### config.mk
export PLATFORM = ihp-sg13g2
export DESIGN_NAME = reset_sequencer
export DESIGN_NICKNAME = d
export VERILOG_FILES = /design/src/rtl/machine_ctrl_pkg.sv /design/src/rtl/rst_seq_timer.sv /design/src/rtl/reset_sequencer.sv
export SDC_FILE = /design/constraint.sdc
export NUM_CORES = 1
export LEC_CHECK = 0
export ABC_AREA = 1
export BUFFER_PORTS_ARGS = -buffer_cell sg13g2_buf_2
export CORE_ASPECT_RATIO = 2
export CORE_MARGIN = 20
export CORE_UTILIZATION = 30
export DETAILED_ROUTE_END_ITERATION = 10
export GPL_TIMING_DRIVEN = 0
export MAX_ROUTING_LAYER = Metal4
export PLACE_DENSITY_LB_ADDON = 0.25
export SYNTH_ARGS = -nofsm -noshare
export SYNTH_HDL_FRONTEND = slang
export SYNTH_SLANG_ARGS = --single-unit
### constraint.sdc
create_clock -name clk -period 3.8 [get_ports clk]
set_clock_uncertainty 0.2 [all_clocks]
set_input_delay 0.76 -clock clk [delete_from_list [all_inputs] [get_ports clk]]
set_output_delay 0.76 -clock clk [all_outputs]
set_load 0.01 [all_outputs]
### src/rtl/machine_ctrl_pkg.sv
// Shared definitions for the machine control block: sequencer state encoding,
// reset release-order indices and a timer sizing helper.
package machine_ctrl_pkg;

  typedef enum logic [2:0] {
    ASSERT  = 3'd0,
    REL_RF  = 3'd1,
    REL_INT = 3'd2,
    REL_PC  = 3'd3,
    REL_SEQ = 3'd4,
    RUN     = 3'd5,
    HALT    = 3'd6
  } rst_seq_state_t;

  // Bit positions of the per-unit resets inside the sequencer's reset vector.
  localparam int REL_IDX_RF  = 0;
  localparam int REL_IDX_INT = 1;
  localparam int REL_IDX_PC  = 2;
  localparam int REL_IDX_SEQ = 3;

  // Width needed to hold (max(a, b) - 1), never less than one bit.
  function automatic int tmr_width(input int a, input int b);
    int m;
    m = (a > b) ? a : b;
    return (m < 2) ? 1 : $clog2(m);
  endfunction

endpackage

### src/rtl/rst_seq_timer.sv
// Loadable down counter; done is high whenever the count has reached zero.
// The parent loads it on every phase entry, so it needs no reset of its own.
module rst_seq_timer #(
  parameter int W = 1
) (
  input  logic         clk_i,
  input  logic         load_i,
  input  logic [W-1:0] load_val_i,
  output logic         done_o
);

  logic [W-1:0] cnt_q;
  logic [W-1:0] cnt_d;

  always_comb begin
    cnt_d = cnt_q;
    if (load_i) begin
      cnt_d = load_val_i;
    end else if (cnt_q != '0) begin
      cnt_d = cnt_q - W'(1);
    end
  end

  always_ff @(posedge clk_i) begin
    cnt_q <= cnt_d;
  end

  assign done_o = (cnt_q == '0);

endmodule

### src/rtl/reset_sequencer.sv
// Reset and run-control sequencer: staged release of the four unit resets,
// run-cycle counter, warm reset with ack. Watchdog halt built under RST_SEQ_WATCHDOG_EN.
module reset_sequencer
  import machine_ctrl_pkg::*;
#(
  parameter int HOLD_CYCLES = 1,
  parameter int STAGGER     = 0,
  parameter int RUN_LIMIT   = 200,
  parameter int CNT_W       = 16
) (
  input  logic             clk,
  input  logic             reset,
  input  logic             soft_reset_req,
  output logic             soft_reset_ack,
  output logic             reg_file_reset,
  output logic             interrupt_reset,
  output logic             pc_reset,
  output logic             seq_reset,
  output logic             running,
  output logic             halted,
  output logic [CNT_W-1:0] cycle_count,
  output rst_seq_state_t   state_dbg
);

  localparam int               TMR_W     = tmr_width(HOLD_CYCLES, STAGGER);
  localparam logic [TMR_W-1:0] HOLD_LOAD = TMR_W'(HOLD_CYCLES - 1);
  localparam logic [TMR_W-1:0] STAG_LOAD = (STAGGER > 0) ? TMR_W'(STAGGER - 1) : '0;

  rst_seq_state_t   state_q, state_d;
  logic [3:0]       rst_q, rst_d;
  logic             running_q, running_d;
  logic             ack_q, ack_d;
  logic [CNT_W-1:0] count_q, count_d;
`ifdef RST_SEQ_WATCHDOG_EN
  logic             halted_q, halted_d;
`endif

  logic             warm;
  logic             tmr_load;
  logic [TMR_W-1:0] tmr_val;
  logic             tmr_done;

  rst_seq_timer #(.W(TMR_W)) u_timer (
    .clk_i      (clk),
    .load_i     (tmr_load),
    .load_val_i (tmr_val),
    .done_o     (tmr_done)
  );

  // A warm request only counts once the machine has been fully released.
  assign warm = soft_reset_req && ((state_q == RUN) || (state_q == HALT));

  always_comb begin
    state_d   = state_q;
    rst_d     = rst_q;
    running_d = running_q;
    ack_d     = 1'b0;
    count_d   = count_q;
`ifdef RST_SEQ_WATCHDOG_EN
    halted_d  = halted_q;
`endif
    tmr_load  = 1'b0;
    tmr_val   = HOLD_LOAD;

    // REL_x means x has just been released and the stagger to the next one runs.
    unique case (state_q)
      ASSERT: begin
        if (tmr_done) begin
          if (STAGGER == 0) begin
            rst_d     = '0;
            running_d = 1'b1;
            state_d   = RUN;
          end else begin
            rst_d[REL_IDX_RF] = 1'b0;
            state_d  = REL_RF;
            tmr_load = 1'b1;
            tmr_val  = STAG_LOAD;
          end
        end
      end
      REL_RF: begin
        if (tmr_done) begin
          rst_d[REL_IDX_INT] = 1'b0;
          state_d  = REL_INT;
          tmr_load = 1'b1;
          tmr_val  = STAG_LOAD;
        end
      end
      REL_INT: begin
        if (tmr_done) begin
          rst_d[REL_IDX_PC] = 1'b0;
          state_d  = REL_PC;
          tmr_load = 1'b1;
          tmr_val  = STAG_LOAD;
        end
      end
      REL_PC: begin
        if (tmr_done) begin
          rst_d[REL_IDX_SEQ] = 1'b0;
          running_d = 1'b1;
          state_d   = RUN;
        end
      end
      RUN: begin
        if (count_q != '1) begin
          count_d = count_q + CNT_W'(1);
        end
`ifdef RST_SEQ_WATCHDOG_EN
        // Only the sequencer is held so the rest of the machine stays inspectable.
        if (32'(count_d) == 32'(RUN_LIMIT)) begin
          halted_d           = 1'b1;
          running_d          = 1'b0;
          rst_d[REL_IDX_SEQ] = 1'b1;
          state_d            = HALT;
        end
`endif
      end
      HALT: begin
        state_d = HALT;
      end
      default: begin
        state_d = ASSERT;
      end
    endcase

    if (warm) begin
      state_d   = ASSERT;
      rst_d     = '1;
      running_d = 1'b0;
      count_d   = '0;
      ack_d     = 1'b1;
`ifdef RST_SEQ_WATCHDOG_EN
      halted_d  = 1'b0;
`endif
      tmr_load  = 1'b1;
      tmr_val   = HOLD_LOAD;
    end

    if (reset) begin
      tmr_load = 1'b1;
      tmr_val  = HOLD_LOAD;
    end
  end

  always_ff @(posedge clk) begin
    if (reset) begin
      state_q   <= ASSERT;
      rst_q     <= '1;
      running_q <= 1'b0;
      ack_q     <= 1'b0;
      count_q   <= '0;
`ifdef RST_SEQ_WATCHDOG_EN
      halted_q  <= 1'b0;
`endif
    end else begin
      state_q   <= state_d;
      rst_q     <= rst_d;
      running_q <= running_d;
      ack_q     <= ack_d;
      count_q   <= count_d;
`ifdef RST_SEQ_WATCHDOG_EN
      halted_q  <= halted_d;
`endif
    end
  end

  assign reg_file_reset  = rst_q[REL_IDX_RF];
  assign interrupt_reset = rst_q[REL_IDX_INT];
  assign pc_reset        = rst_q[REL_IDX_PC];
  assign seq_reset       = rst_q[REL_IDX_SEQ];
  assign running         = running_q;
  assign soft_reset_ack  = ack_q;
  assign cycle_count     = count_q;
  assign state_dbg       = state_q;
`ifdef RST_SEQ_WATCHDOG_EN
  assign halted          = halted_q;
`else
  assign halted          = 1'b0;
`endif

endmodule

==> summary.md, run 1 <==
| Metric | Value |
|---|---|
| CTS tree | `built` |
| Die Y | `168 um` |
| Post-DP HPWL | `a little under 4000 um` |
| Status | `complete, no violations` |
| Synth top area share | `52.2%` |
| Total vias in the final route | `roughly 1100` |
| Critical path type | `flip-flop to flip-flop` |
| Synth Area per Inst | `14.9 um^2` |
| Worst setup SP type | `flip-flop` |
| Period utilization | `a little under three fifths` |
| Fmax | `between 400 and 500 MHz` |
| # rows | `33` |
| Max-fanout violation count | `0` |
| MaxCap Viol Count | `0` |
| Worst Tran Pin Value | `~0.27 ns` |
| Cts repair resizes | `0` |
| Relative slew margins | `89.4%` |
| Initial antenna violation count | `0` |
| Clock Sinks | `26` |
| Final setup viols | `0` |
| Slowest CP cell | `nand4_1` |
| Area Growth Syn to Fin | `22.7%` |
| CP bufs+invs | `3` |
| Clock latency on the worst-skew pair | `0.20 ns` |
| ANT cells | `0` |
| Top-count cell post-synth | `dfrbpq_1` |
| Largest net degree at the start of global routing | `9` |
| H-tree Lvls | `2` |
| Vias per inst | `about 4.9` |
| Core Region | `0.00790 mm^2` |
| GRT Residual Overflow | `0` |
| CTS Buf Count | `5` |
| Ys Warns | `1` |
| Leak | `about 310 nW` |
| # Taps | `0` |
| Unrepaired setup endpoints after global routing | `false` |
| Final slew viol count | `0` |
| Maximum vdd ir drop | `between 2 and 2.5 mV` |
| Cell Area, Synth | `approximately 0.0024 mm^2` |
| Final core occ | `between 30% and 40%` |
| Largest area contributor in the netlist | `dfrbpq_1` |
| #FFs+latches synth | `26` |
| Die Wd | `approximately 100 um` |
| CP Capture Type | `flip-flop` |
| Routed WL | `~4800 um` |
| CP cell instances | `nand2_2 > nor3_2 > nand4_1 > nor3_2 > nand3_1 > nor3_2 > nand3_1 > buf_4 > buf_8 > buf_1 > nand3_1 > nand2_1 > nor2_1` |
| Top cells by area, synth | `dfrbpq_1 52%, nand2_1 7.4%, a21oi_1 6.7%, nor2_1 5.7%, inv_1 5.4%` |
| I/O pin total | `29` |
| Drt drc | `0` |
| Dpl cell area | `~0.0029 mm^2` |
| Clock slew seen by the registers of the worst setup and hold paths | `0.05 ns` |
| DIE AREA | `0.0174 mm^2` |
| Initial core utilization | `between 30% and 40%` |
| Cts hold-fix bufs | `0` |
| Register area share after synthesis | `a little over half` |
| Top cells by count, synth | `26 x dfrbpq_1, 25 x nand2_1, 24 x inv_1` |
| Dominant synthesized flop cell | `dfrbpq_1` |
| Family with the most delay on the worst path | `simple AND/OR/NAND/NOR gates` |
| Bufs on Longest Clock Path | `2` |
| Min Tclk post-route | `between 2 and 2.5 ns` |
| Finished Cell Area | `roughly 0.003 mm^2` |
| Proportion of layout cells with a drive suffix above 1 | `between 10% and 20%` |
| DR pass1 iterations | `4` |
| CP max FO | `8` |
| Port bufs | `27` |
| Final #Nets | `~230` |
| Post-CTS Setup Inserts | `0` |
| Final hold vios | `0` |
| CP required | `3.68 ns` |
| Setup TNS | `0 ns` |
| Power density over the cells | `179 mW/mm^2` |
| Iter 0 DRT Violations | `34` |
| Vias in the first global route | `1077` |
| Worst Path Arrival | `~2.1 ns` |
| Overall routing resource usage | `5.59%` |
| Synth cell types | `24` |
| Root Buffer | `buf_4` |
| Final weighted congestion in routability-driven placement | `0.591` |
| Hold crit path type | `flip-flop to flip-flop` |
| Synth Instances | `approximately 160` |
| First-pass GRT wire length | `between 7000 and 8000 um` |
| WL/cell | `approximately 21 um` |
| Max stage delay on crit path | `around 0.27 ns` |
| DRT antenna net count | `0` |
## cell usage in the layout (no fill, tap or decap), drive strengths merged, types with 2 or more instances in the layout
master,netlist,routed
nand2,27,27
a21o,2,2
o21ai,3,3
dfrbpq,26,26
tielo,1,2
inv,24,26
nor2,19,19
nor3,8,8
tiehi,1,26
buf,6,43
and2,2,2
nor2b,6,6
nand3,12,12
a21oi,19,19
xnor2,5,5
## where the power goes
| group | internal, mW | switching [mW] |
|---|---|---|
| clock | 0.0503 | 0.0616 |
| combinational | 0.0146 | 0.0237 |
| sequential | 0.379 | 0.00494 |
| total | 0.444 | 0.0902 |
## worst min-delay path: stages (launching register included)
cell	delay, ns
dfrbpq_1	0.18
inv_1	0.03
a21oi_1	0.05
## metal layers
layer / vias up / track usage (%) / wire length, um
Metal5: - / - / 0
Metal4: 0 / 0 / 145
Metal1: 644 / - / -
Metal2: 462 / 12.4 / 3050
Metal3: 24 / 4.71 / 1570
## layout make-up
class,count,area [um^2]
buffer,6,68.9
clock buffer,5,72.6
clock inverter,2,10.9
fill,542,4910
inverter,24,131
multi-input combinational,106,951
sequential,26,1270
tie,28,203
timing repair buffer,32,281
## flip-flops by register name (all words and copies together), names as in the netlist
register        flops
cycle_count        16
state_dbg           3
u_timer.cnt_q       1
soft_reset_ack      1
running             1
rst_q               4
## cell families after synthesis
logic type,Yosys count,share of synthesized area (%)
AND/OR/NAND/NOR,76,26.1
buffers and inverters,30,8.18
flip-flops,26,52.2
AO/OA/AOI/OAI,25,9.89
XOR/XNOR,5,2.98
other,2,0.595
## metrics by stage
step                setup slack, ns  hold WS [ns]  std cells  total power, mW
global route                   1.40         0.118        229            0.554
global placement               1.79        0.0839        217            0.426
finish                         1.62        0.0961        229            0.534
detailed placement             1.63        0.0892        222            0.428
floorplan                      2.08        0.0951        190            0.411
CTS                            1.61         0.104        229            0.540
## worst paths after layout
kind | from | endpoint | slack (ns) | depth (start not counted)
hold reg to reg | running | running | 0.1 | 2
hold / removal | running | running | 0.1 | 2
setup / recovery | cycle_count[0] | cycle_count[0] | 1.62 | 13
setup reg to reg | cycle_count[0] | cycle_count[0] | 1.62 | 13
No activity file was read; power rests on OpenSTA's default activity.
==> inputs of run 2 (changes only) <==
- ABC_AREA: 1 -> 0
- clock period: 3.8 -> 1.8 ns (I/O delays scaled with it)
==> run 2 against run 1 <==
Register-to-register slack got worse by 1.4 ns. Non-clock buffer count rose by 1. Synthesized area grew 0.52%. Flip-flop and latch count is the same. Count of clock-buffer cells in the layout is the same. Sequential power rose by 110%. Wire length shrank 3.1%. Global-route usage shrank 0.21 points. First-iteration DRC count increased by 140%. Largest power group unchanged.
==> summary.md, run 2 <==
| Metric | Value |
|---|---|
| Initial core utilization | `31.0% (+0.16 points)` |
| Maximum vdd ir drop | `4.46 mV (+99%)` |
| Worst Path Arrival | `1.48 ns (-0.58 ns)` |
| Commonest cells after routing, fill and taps aside | `28 x buf_2, 26 x dfrbpq_1, 26 x tiehi` |
| Hold_ws | `0.0886 ns (-0.00745 ns)` |
| CP required | `1.68 ns (-2.00 ns)` |
| DRT antenna net count | `0 (unchanged)` |
| Setup slack, reg-to-reg | `0.20 ns (-1.42 ns)` |
| Synth Instances | `146 (-11%)` |
| Compound-gate portion of the synthesized area | `9.99% (+0.097 points)` |
| Die Y | `168 um (+0.20%)` |
| Family with the most delay on the worst path | `simple AND/OR/NAND/NOR gates` |
| Dominant synthesized flop cell | `dfrbpq_1` |
| Clock slew seen by the registers of the worst setup and hold paths | `0.05 ns (about the same)` |
| Largest area contributor in the netlist | `dfrbpq_1` |
| Max-fanout violation count | `0 (unchanged)` |
| Worst setup SP type | `flip-flop` |
| Setup TNS | `0 ns (unchanged)` |
| Clock Sinks | `26 (unchanged)` |
| GRT Residual Overflow | `0 (unchanged)` |
| Clock latency on the worst-skew pair | `0.19 ns (about the same)` |
| Ys Warns | `1 (unchanged)` |
| Period utilization | `88.9% (+32 points)` |
| DR pass1 iterations | `4 (unchanged)` |
| Fmax | `625 MHz (+36%)` |
| Iter 0 DRT Violations | `81 (+140%)` |
| Area Growth Syn to Fin | `22.6% (about the same)` |
| Final hold vios | `0 (unchanged)` |
| Final slew viol count | `0 (unchanged)` |
| Min Tclk post-route | `1.60 ns (-0.581 ns)` |
| Cts hold-fix bufs | `0 (unchanged)` |
| Overall routing resource usage | `5.38% (-0.21 points)` |
| Max stage delay on crit path | `0.40 ns (+0.13 ns)` |
| Fillers | `531 (-2.0%)` |
| Relative slew margins | `84.5% (-4.9 points)` |
| Vias in the first global route | `1116 (+3.6%)` |
| Top cells by count, synth | `26 x dfrbpq_1, 15 x nor2_1, 11 x a21oi_1` |
| DIE AREA | `0.0174 mm^2 (+0.36%)` |
| Commonest non-fill, non-tap cell in the layout | `buf_2` |
| MaxCap Viol Count | `0 (unchanged)` |
| Xor/xnor cell area share of the yosys netlist | `0.592% (-2.4 points)` |
| Synth top area share | `52.0% (-0.27 points)` |
| Root Buffer | `buf_4` |
| CTS Buf Count | `5 (unchanged)` |
| Port bufs | `27 (unchanged)` |
| Drt drc | `0 (unchanged)` |
| Max reg flops | `16 (unchanged)` |
| Routed WL | `4620 um (-3.1%)` |
| CP cell instances | `nand4_1 > nor4_1 > and4_1 > nor3_1` |
| WL/cell | `21.9 um (+5.1%)` |
| Synth Area per Inst | `16.8 um^2 (+13%)` |
| ANT cells | `0 (unchanged)` |
| CP Capture Type | `flip-flop` |
| Power density over the cells | `377 mW/mm^2 (+110%)` |
| # Taps | `0 (unchanged)` |
| Die Wd | `104 um (+0.16%)` |
| CTS tree | `built` |
| Largest net degree at the start of global routing | `9 (unchanged)` |
| Top-count cell post-synth | `dfrbpq_1` |
| Multi-input gate area | `0.00105 mm^2 (+10%)` |
| Largest family of logic cells by synthesized area | `simple AND/OR/NAND/NOR gates` |
| #FFs+latches synth | `26 (unchanged)` |
| Post-DP HPWL | `3640 um (-6.9%)` |
| Worst Tran Pin Value | `0.390 ns (+0.124 ns)` |
| CP max FO | `7 (-1)` |
| Slowest CP cell | `nor4_1` |
| First-pass GRT wire length | `7190 um (-1.3%)` |
| Sequential Area | `0.00127 mm^2 (unchanged)` |
| Initial antenna violation count | `0 (unchanged)` |
| H-tree Lvls | `2 (unchanged)` |
| Register area share after synthesis | `52.0% (-0.27 points)` |
| Cell Area, Synth | `0.00245 mm^2 (+0.52%)` |
| # rows | `33 (unchanged)` |
| Hold crit path type | `input port to flip-flop` |
| Proportion of layout cells with a drive suffix above 1 | `18.0% (+0.11 points)` |
| Bufs on Longest Clock Path | `2 (unchanged)` |
| Total vias in the final route | `1120 (-0.88%)` |
| Simple-gate share of the synthesized area | `27.0% (+0.90 points)` |
| Final #Nets | `214 (-7.8%)` |
| Status | `complete, no violations` |
| Cts repair resizes | `0 (unchanged)` |
| Leak | `310 nW (-0.20%)` |
| Synth cell types | `31 (+29%)` |
| I/O pin total | `29 (unchanged)` |
| Final weighted congestion in routability-driven placement | `0.629 (+6.5%)` |
| Final setup viols | `0 (unchanged)` |
| Post-CTS Setup Inserts | `0 (unchanged)` |
| Top cells by area, synth | `dfrbpq_1 52%, mux2_1 5.2%, nor2_1 4.4%, a21oi_1 4.1%, nor3_1 3.7%` |
| Critical path type | `flip-flop to flip-flop` |
| Vias per inst | `5.31 (+7.6%)` |
| Core Region | `0.00790 mm^2 (unchanged)` |
| CP bufs+invs | `0 (-3)` |
| Unrepaired setup endpoints after global routing | `false` |
| Post-synthesis mux area share | `5.18% (+5.2 points)` |
run 2: layer usage:
| layer | GRT usage [%] | wire length [um] | up-vias |
|---|---|---|---|
| Metal3 | 5.28 | 1860 | 10 |
| Metal5 | - | 0 | - |
| Metal2 | 10.9 | 2720 | 480 |
| Metal4 | 0 | 32 | 0 |
| Metal1 | - | - | 630 |
run 2: area by class of cell:
| class | count | area share [%] |
|---|---|---|
| buffer | 7 | 1.99 |
| tie | 28 | 6.76 |
| timing repair buffer | 32 | 9.36 |
| clock inverter | 2 | 0.362 |
| multi-input combinational | 101 | 34.9 |
| inverter | 10 | 1.81 |
| sequential | 26 | 42.4 |
| clock buffer | 5 | 2.42 |
run 2: stage by stage:
stage | total power [mW] | cells | setup WS [ns] | utilization [%] | instance area [um^2]
5_1_grt | 1.17 | 211 | 0.0850 | 38.0 | 3000
4_1_cts | 1.14 | 211 | 0.190 | 38.0 | 3000
3_3_place_gp | 0.904 | 199 | 0.207 | 36.5 | 2880
2_1_floorplan | 0.872 | 172 | 0.342 | - | 2640
3_5_place_dp | 0.909 | 204 | 0.202 | 37.0 | 2920
6_report | 1.13 | 211 | 0.199 | 38.0 | 3000
run 2: path summary, 6_finish.rpt:
| check | startpoint | endpoint | cells past startpoint |
|---|---|---|---|
| setup / recovery | cycle_count[0] | cycle_count[13] | 4 |
| hold / removal | reset | soft_reset_ack | 2 |
| setup reg to reg | cycle_count[0] | cycle_count[13] | 4 |
| hold reg to reg | running | running | 2 |
run 2: cell families after synthesis:
logic type,after synthesis
compound gates,25
xor+xnor,1
buf+inv,17
flops,26
mux,7
other cells,2
simple gates,68
run 2: report_power, final:
| group | internal [mW] | switching [mW] |
|---|---|---|
| logic | 0.0343 | 0.0532 |
| registers | 0.800 | 0.00881 |
| clock network | 0.106 | 0.129 |
| total | 0.940 | 0.191 |
